`src/rtl/fwd_hazard_unit.sv`:
```
//==============================================================================
// fwd_hazard_unit : EX operand forwarding + load-use stall (optional macro FWD_ZERO_REG_EN)
// Rev 1.0
//==============================================================================
`default_nettype none

module fwd_hazard_unit #(
  parameter int REG_AW = 4,
  parameter int DW     = 32
) (
  input  logic              clk,
  input  logic              rst_n,
  input  logic              id_valid,
  input  logic [REG_AW-1:0] id_ra,
  input  logic [REG_AW-1:0] id_rb,
  input  logic              id_b_imm,
  input  logic              id_we,
  input  logic [REG_AW-1:0] id_rd,
  input  logic              id_is_load,
  input  logic [DW-1:0]     ex_result,
  input  logic [DW-1:0]     mem_rdata,
  output logic              stall,
  output logic              fwd_a,
  output logic              fwd_b,
  output logic [DW-1:0]     fwd_data_a,
  output logic [DW-1:0]     fwd_data_b
);

  typedef enum logic [1:0] {
    SEL_NONE = 2'd0,
    SEL_M    = 2'd1,
    SEL_W    = 2'd2
  } sel_t;

  logic              e_valid_q, e_valid_d;
  logic              e_we_q, e_we_d;
  logic [REG_AW-1:0] e_rd_q, e_rd_d;
  logic              e_is_load_q, e_is_load_d;
  logic              m_valid_q, m_valid_d;
  logic              m_we_q, m_we_d;
  logic [REG_AW-1:0] m_rd_q, m_rd_d;
  logic              m_is_load_q, m_is_load_d;
  logic [DW-1:0]     m_data_q, m_data_d;
  logic [DW-1:0]     w_data_q, w_data_d;
  sel_t              sel_a_q, sel_a_d;
  sel_t              sel_b_q, sel_b_d;

  logic e_match_a, e_match_b, m_match_a, m_match_b;

  function automatic logic slot_match(input logic v, input logic we,
                                      input logic [REG_AW-1:0] rd,
                                      input logic [REG_AW-1:0] r);
`ifdef FWD_ZERO_REG_EN
    return v & we & (rd == r) & (rd != '0);
`else
    return v & we & (rd == r);
`endif
  endfunction

  always_comb begin
    e_match_a = slot_match(e_valid_q, e_we_q, e_rd_q, id_ra);
    e_match_b = slot_match(e_valid_q, e_we_q, e_rd_q, id_rb);
    m_match_a = slot_match(m_valid_q, m_we_q, m_rd_q, id_ra);
    m_match_b = slot_match(m_valid_q, m_we_q, m_rd_q, id_rb);

    stall = id_valid & e_is_load_q & (e_match_a | (~id_b_imm & e_match_b));

    e_valid_d   = id_valid & ~stall;
    e_we_d      = id_we;
    e_rd_d      = id_rd;
    e_is_load_d = id_is_load;

    m_valid_d   = e_valid_q;
    m_we_d      = e_we_q;
    m_rd_d      = e_rd_q;
    m_is_load_d = e_is_load_q;
    m_data_d    = ex_result;
    w_data_d    = m_is_load_q ? mem_rdata : m_data_q;

    // Selects are named by where the producer will sit when the consumer reaches EX.
    // A matching load in E never reaches here: it has already raised stall.
    sel_a_d = SEL_NONE;
    sel_b_d = SEL_NONE;
    if (id_valid && !stall) begin
      if (e_match_a)      sel_a_d = SEL_M;
      else if (m_match_a) sel_a_d = SEL_W;
      if (!id_b_imm) begin
        if (e_match_b)      sel_b_d = SEL_M;
        else if (m_match_b) sel_b_d = SEL_W;
      end
    end
  end

  // WB-stage tags are not kept: the register file already serves that producer.
  always_ff @(posedge clk or negedge rst_n) begin
    if (!rst_n) begin
      e_valid_q   <= 1'b0;
      e_we_q      <= 1'b0;
      e_rd_q      <= '0;
      e_is_load_q <= 1'b0;
      m_valid_q   <= 1'b0;
      m_we_q      <= 1'b0;
      m_rd_q      <= '0;
      m_is_load_q <= 1'b0;
      m_data_q    <= '0;
      w_data_q    <= '0;
      sel_a_q     <= SEL_NONE;
      sel_b_q     <= SEL_NONE;
    end else begin
      e_valid_q   <= e_valid_d;
      e_we_q      <= e_we_d;
      e_rd_q      <= e_rd_d;
      e_is_load_q <= e_is_load_d;
      m_valid_q   <= m_valid_d;
      m_we_q      <= m_we_d;
      m_rd_q      <= m_rd_d;
      m_is_load_q <= m_is_load_d;
      m_data_q    <= m_data_d;
      w_data_q    <= w_data_d;
      sel_a_q     <= sel_a_d;
      sel_b_q     <= sel_b_d;
    end
  end

  assign fwd_a      = (sel_a_q != SEL_NONE);
  assign fwd_b      = (sel_b_q != SEL_NONE);
  assign fwd_data_a = (sel_a_q == SEL_M) ? m_data_q : w_data_q;
  assign fwd_data_b = (sel_b_q == SEL_M) ? m_data_q : w_data_q;

endmodule

`default_nettype wire

```
`config.mk`:
```
export PLATFORM = asap7
export DESIGN_NAME = fwd_hazard_unit
export DESIGN_NICKNAME = d
export VERILOG_FILES = /design/src/rtl/fwd_hazard_unit.sv
export SDC_FILE = /design/constraint.sdc
export NUM_CORES = 1
export LEC_CHECK = 0
export BUFFER_PORTS_ARGS = -buffer_cell BUFx2_ASAP7_75t_R
export CORE_UTILIZATION = 53
export CORNER = BC
export CTS_BUF_LIST = BUFx4_ASAP7_75t_R
export DETAILED_ROUTE_END_ITERATION = 16
export PLACE_DENSITY = 0.88
export SLEW_MARGIN = 5
export SYNTH_ARGS = -nofsm -noshare
export SYNTH_HDL_FRONTEND = slang
export SYNTH_SLANG_ARGS = --single-unit
export TNS_END_PERCENT = 1
```
`constraint.sdc`:
```
# times in ps, capacitances in fF
create_clock -name clk -period 190 [get_ports clk]
set_clock_uncertainty 10 [all_clocks]
set_input_delay 19 -clock clk [delete_from_list [all_inputs] [get_ports clk]]
set_output_delay 19 -clock clk [all_outputs]
set_load 10 [all_outputs]
```
==> Word-level counts from Yosys, hierarchy flattened <==
Cells that the tools add are included.
{ "word_totals": {"latchBits": 0, "regBits": 82, "n_memories": 0, "elab_cells": 45, "rom_bits": 0, "out_inout_bits": 67, "mem_bits_rw": 0} }
{ "op_classes": {"reduce_logical": 4, "multipliers": 0, "eq_ne": 6, "div": 0, "add_sub_neg": 0, "n_bitwise": 13, "n_lt_le_gt_ge": 0, "muxes": 10, "n_shift": 0} }
{ "ops": {"columns": ["operator", "n"], "rows": [
  ["$mux W32", 3],
  ["$eq A4 B4 Y1", 4],
  ["$mux W2", 7],
  ["$and A1 B1 Y1", 10],
  ["$eq A2 B1 Y1 const B", 2],
  ["$reduce_bool A2 Y1", 2],
  ["$not A1 Y1", 2],
  ["$logic_and A1 B1 Y1", 1],
  ["$logic_not A1 Y1", 1],
  ["$or A1 B1 Y1", 1]
]} }

==> Depth between registers and ports, before layout <==
Gate-level depths: netlist of run 1.
{ "logic_depth": {"depth_word": 8, "ltp_mapped": 4, "mapped_depth_nobuf": 4} }

==> Least setup slack after synthesis of run 1 <==
Ideal clock, no wire load.
{ "synth_timing": {"path_kind": "reg-to-output", "from": "register e_rd_q[0]", "to": "output port stall", "arrival_time_ps": 168.0, "slack_ps": -7.0, "path_stages_with_launch": 5, "t_required_ps": 161.0, "cell_sequence": "DFFASRHQNx1 > XNOR2x1 > OR5x1 > OA21x2 > NOR3x1"} }
{ "synth_via": {"elab_chain_cells": 5, "word_cells_on_any_way": 7, "cone_classes": "eq/ne: 2; bitwise: 5"} }
{ "synth_rtl": {"columns": ["item", "line_no", "rtl"], "rows": [
  ["start, declared", "37", "logic [REG_AW-1:0] e_rd_q, e_rd_d;"],
  ["start signal, assigned", "112", "e_rd_q <= e_rd_d;"],
  ["$eq A4 B4 Y1", "56", "return v & we & (rd == r);"],
  ["$and A1 B1 Y1", "56", null],
  ["$and A1 B1 Y1", "66", "stall = id_valid & e_is_load_q & (e_match_a | (~id_b_imm & e_match_b));"],
  ["$or A1 B1 Y1 *", "66", null],
  ["$and A1 B1 Y1 *", "66", null],
  ["end, declared", "22", "output logic stall,"]
]} }
Every way passes the cells marked *; elsewhere a longest branch is shown, timed or not.

==> Worst setup path in the final report of run 1 <==
Same ends and word-level chain as after synthesis.

==> results.txt, run 1 <==
status = finished with violations
failing checks = negative setup slack
Max Freq = 4.09 GHz
Seq cells post-synth = 82
vias = 5951
Port Buf Inserts = 148
gr usage total = 12.1%
Async SR Flop Fraction = 100%
Static Leak = 54.4 nW
CP startpoint = e_rd_q[0]
Area Growth Syn to Fin = 72.0%
Initial DRC Count = 186
syn_area_per_cell = 0.164 um^2
Row Count = 38
Pins Over Slew Limit = 0
setup violators final = 65
Rel. slew slack = 76.4%
clk sink count = 82
core footprint = 106 um^2
final period utilization = 129%
area share of the largest cell type after synthesis = 53.7%
reg2reg path depth = 5
Worst Setup EP = stall
effective utilization at floorplan = 54.4%
GRT Residual Overflow = 0
worst min-delay path category = in -> async
proportion of layout cells with a drive suffix above 1 = 58.6%
Netlist cell types = 19
post-layout util = 93.5%
total power = 0.00155 W
Syn Std Cell Area = 57.9 um^2
RSZ-0062 raised after global routing = true
RR Endpoint = sel_b_q[1]
DIE WIDTH = 12.4 um
Seq. cell area = 31.1 um^2
H-tree levels = 3
CTS tree = done
maximum number of pins on one net before global-route repair = 32
Final GP Congestion = 0.536
number of placed I/O pins = 149
Peak VDD IR = 0.00861 V
wire length on M4 = 280 um
Worst Path Arrival = 216 ps
register area share after synthesis = 53.7%
ANT cells = 0
Synth area leaders = DFFASRHQNx1 54%, AOI21x1 12%, AND3x1 9.1%
CTS Buffer Depth = 2
FF-to-FF Start = e_rd_q[3]
fill count = 284
antenna viol nets, final = 0
vias per cell = 6.42
Die Ht = 12.4 um
DR WL/cell = 2.18 um
peak fanout along the critical path = 3
most numerous cell in the Yosys netlist = DFFASRHQNx1
Worst setup SP type = flip-flop
wirelength, routed = 2.02 mm
Setup crit end kind = output port
clock latency on the worst-skew pair = 48 ps
reg-to-reg slack, setup = 5 ps
# DRC = 0
M3 wire length = 1.15 mm
root buffer cell = BUFx4
most common flop cell mapped by yosys = DFFASRHQNx1
die footprint = 155 um^2
1st-pass router iterations = 4
vias in the first global route = 5163
fin nets = 929
slew at the pin closest to its max-slew limit = 75.7 ps
Crit Path Category = reg -> out
clk slew on worst S/H paths = 19 ps
Syn. warnings = 1
power per cell area = 15500 nW/um^2
Critical Path RT = 161 ps
Synth area leader = DFFASRHQNx1
final hold violation count = 0
Num CTS Buffers = 9
Tmin final = 245 ps
Multi-input gate area = 24.5 um^2
DPL Wire Length = 966 um
DRT M2 WL = 509 um
Post-synth top cells = 82 x DFFASRHQNx1, 60 x AND3x1, 60 x AOI21x1
Syn Inst Count = 352
Max Cap Viol = 0
first-pass GRT wire length = 2.37 mm
fin worst setup slack = -54.7 ps
## sequential cells by signal, indices dropped and copies added (netlist names), 2 cells and up
name,count
e_rd_q,4
m_data_q,32
m_rd_q,4
sel_a_q,2
sel_b_q,2
w_data_q,32
## critical path, stage by stage, from the launching register on
cell and delay (ps):
DFFASRHQNx1 56, XNOR2x1 21, OR5x1 37, OA21x2 23
NOR3x2 9, BUFx6f 17
## cell type report
class                   instances  share of cell area, %
clock buffers                  11                   1.13
multi-input cells             231                   24.6
flip-flops and latches         82                   31.2
repair buffers                428                   36.3
tie cells                      82                   3.61
clock inverters                 4                  0.249
inverters                      13                  0.601
well taps                      76                   2.23
## power breakdown
group / total, W / internal [W] / leakage, nW / switching, W
registers: 0.000595 / 0.000552 / 9.75 / 0.0000427
logic: 0.000579 / 0.000274 / 43.7 / 0.000304
clock network: 0.000371 / 0.000146 / 0.984 / 0.000225
total: 0.00155 / 0.000973 / 54.4 / 0.000572
## cells by family after synthesis
kind of cell	synth area share [%]
compound gates	19.2
xor+xnor	4.91
buf+inv	4.13
flops	53.7
other cells	0.0756
simple gates	18.0
## stage by stage
step | cell area [um^2] | TNS, ps | worst slack, ps | hold WS, ps | instances
final | 99.5 | -1916 | -54.7 | 1.75 | 927
after CTS | 89.3 | -1698 | -49.7 | -25.5 | 806
after floorplan | 61.5 | 0 | 3.36 | -7.90 | 433
after global placement | 74.9 | -10.8 | -10.8 | 10.0 | 652
after detailed placement | 74.9 | -14.0 | -14.0 | 10.1 | 652
after global routing | 99.5 | -2188 | -60.0 | 1.60 | 927
## timing repair
action | 4_1_cts | 5_1_grt
setup buffers | 3 | 0
endpoints found under the hold margin | 95 | 55
pin swaps | 6 | 13
endpoints found under the setup margin | 67 | 67
gates resized for setup | 126 | 46
hold buffers | 136 | 121
## routing by layer
layer	vias to the layer above	GRT usage (%)	part of all wire, %
M7	-	0	0
M4	98	4.58	14
M3	668	26.9	57
M2	3090	23.4	25
M6	0	0	0
M1	2095	-	-
M5	0	4.33	4.2
## worst min path at each step
stage	end	slack [ps]	cells past startpoint
floorplan	e_is_load_q	-8	0
global route	m_is_load_q	2	4
finish	m_is_load_q	2	4
CTS	w_data_q[12]	-26	2
global placement	m_data_q[25]	10	1
detailed placement	m_data_q[27]	10	1
## layout by cell type, fill, tap and decap left out, types with 2 or more instances in the layout
cell,synthesis,layout
BUFx4f,0,37
AND4x1,2,2
AND5x1,2,2
BUFx6f,0,33
XOR2x2,9,9
OA21x2,39,39
OR5x1,2,2
BUFx10,0,4
AND3x1,60,60
AOI21x1,60,60
INVx1,13,11
BUFx3,0,15
DFFASRHQNx1,82,82
XNOR2x1,8,8
BUFx4,0,11
OR2x2,2,2
INVx2,0,5
TIEHIx1,1,82
NOR3x1,3,2
BUFx2,25,338
NAND2x1,40,40
(Power assumes the default switching activity.)
==> run 2, diff against run 1 <==
- PLACE_DENSITY: 0.88 -> 0.83
==> run 2 against run 1 <==
The run still ends with negative setup slack unresolved. Utilization decreased by 1.4 points. Cell count up 0.65%. Via count rose by 2.6%.
==> results.txt, run 2 (synthesis gave the netlist of run 1 again) <==
fin nets = 934
CTS tree = done
root buffer cell = BUFx4
peak fanout along the critical path = 2
number of placed I/O pins = 149
commonest non-fill, non-tap cell in the layout = BUFx2
DR WL/cell = 2.25 um
Worst Setup EP = stall
commonest non-fill, non-tap cells in the layout = 340 x BUFx2, 82 x DFFASRHQNx1, 82 x TIEHIx1
# DRC = 0
Crit Path Category = reg -> out
H-tree levels = 3
crit-path cells = BUFx3, XNOR2x1, OR5x1, OA21x2, NOR3x2, BUFx6f
Tmin final = 246 ps
ANT cells = 0
clk slew on worst S/H paths = 20 ps
RSZ-0062 raised after global routing = true
final period utilization = 129%
Max Freq = 4.07 GHz
Clock Power Share = 24.5%
register share of total power = 38.8%
NetSw = 0.000573 W
Final GP Congestion = 0.545
clk sink count = 82
first-pass GRT wire length = 2.37 mm
Rel. slew slack = 66.2%
vias = 6103
Max Cap Viol = 0
Peak VDD IR = 0.00751 V
Worst setup SP type = flip-flop
Area Growth Syn to Fin = 69.4%
Initial DRC Count = 110
1st-pass router iterations = 4
fill count = 279
final hold violation count = 0
Row Count = 38
Die Ht = 12.4 um
Comb power frac = 36.7%
DIE WIDTH = 12.4 um
core footprint = 106 um^2
antenna viol nets, final = 0
maximum number of pins on one net before global-route repair = 50
Critical Path RT = 161 ps
Port Buf Inserts = 148
Worst Path Arrival = 217 ps
reg2reg path depth = 6
effective utilization at floorplan = 54.4%
Multi-input gate area = 24.5 um^2
Num CTS Buffers = 9
power per cell area = 15700 nW/um^2
failing checks = negative setup slack
worst min-delay path category = in -> reg
Pins Over Slew Limit = 0
vias in the first global route = 5160
Largest regs = m_data_q x32, w_data_q x32
Static Leak = 52.9 nW
CP peak stage delay = 45 ps
slowest CP cell = DFFASRHQNx1
CTS Buffer Depth = 2
RR Endpoint = sel_b_q[1]
die footprint = 155 um^2
gr usage total = 12.3%
sw frac = 37.4%
reg-to-reg slack, setup = 0.4 ps
proportion of layout cells with a drive suffix above 1 = 58.9%
fin worst setup slack = -55.6 ps
post-layout util = 92.1%
P_int = 0.000961 W
slew at the pin closest to its max-slew limit = 108 ps
status = finished with violations
CP startpoint = e_rd_q[1]
Setup crit end kind = output port
clock latency on the worst-skew pair = 49 ps
GRT Residual Overflow = 0
vias per cell = 6.54
Seq. cell area = 31.1 um^2
Setup TNS Final = -2153 ps
FF-to-FF Start = e_rd_q[1]
wirelength, routed = 2.10 mm
setup violators final = 66
DPL Wire Length = 947 um
run 2: metal layers:
layer,part of all wire (%),global-route usage (%),vias up,routed length [um]
M1,-,-,2104,-
M2,24,21.6,3094,497
M3,54,27.9,751,1130
M4,15,4.03,150,318
M5,7.2,6.42,2,151
M6,0.048,0,2,1
M7,0.14,0,-,3
run 2: repair_timing:
action	in CTS	in global routing
pin swaps	6	2
setup buffers	5	2
endpoints found under the setup margin	67	67
gates resized for setup	97	10
hold buffers	136	122
hold endpoints to repair	156	136
run 2: stage by stage:
stage / setup WS, ps / total power [W] / cells / area [um^2] / hold slack, ps
after floorplan: 3.36 / 0.000871 / 433 / 61.5 / -7.90
after global placement: -7.84 / 0.000987 / 652 / 74.9 / 10.0
after detailed placement: -13.9 / 0.000991 / 652 / 74.9 / 10.1
after CTS: -49.9 / 0.00144 / 809 / 88.6 / -26.4
after global routing: -60.5 / 0.00156 / 933 / 98.0 / 5.38
final: -55.6 / 0.00153 / 933 / 98.0 / 6.06
run 2: layout make-up:
type / instances / area share, %
Timing Repair Buffer: 433 / 35.3
Sequential cell: 82 / 31.7
Multi-Input combinational cell: 231 / 25.0
Tie cell: 82 / 3.66
Tap cell: 76 / 2.26
Clock buffer: 11 / 1.15
Inverter: 13 / 0.610
Clock inverter: 5 / 0.312
run 2: worst min-delay path by stage:
stage	cells after the start	endpoint	start
after floorplan	0	e_is_load_q	rst_n
after detailed placement	1	e_rd_q[2]	id_rd[2]
after global placement	1	m_data_q[26]	ex_result[26]
after CTS	2	w_data_q[0]	mem_rdata[0]
after global routing	5	e_we_q	id_we
final	5	m_data_q[27]	ex_result[27]
run 2: power groups by stage:
stage | Combinational (W) | Sequential (W) | Clock, W
finish | 0.000563 | 0.000596 | 0.000376
global route | 0.000575 | 0.000597 | 0.000390
CTS | 0.000480 | 0.000592 | 0.000369
detailed placement | 0.000385 | 0.000606 | 0
global placement | 0.000383 | 0.000604 | 0
floorplan | 0.000268 | 0.000603 | 0
run 2: worst max-delay path: cells and delay by family, from the launching register on:
family | cells | cell delay (ps)
AND/OR/NAND/NOR | 2 | 48
AO/OA/AOI/OAI | 1 | 21
flip-flops | 1 | 45
buffers and inverters | 2 | 36
XOR/XNOR | 1 | 15
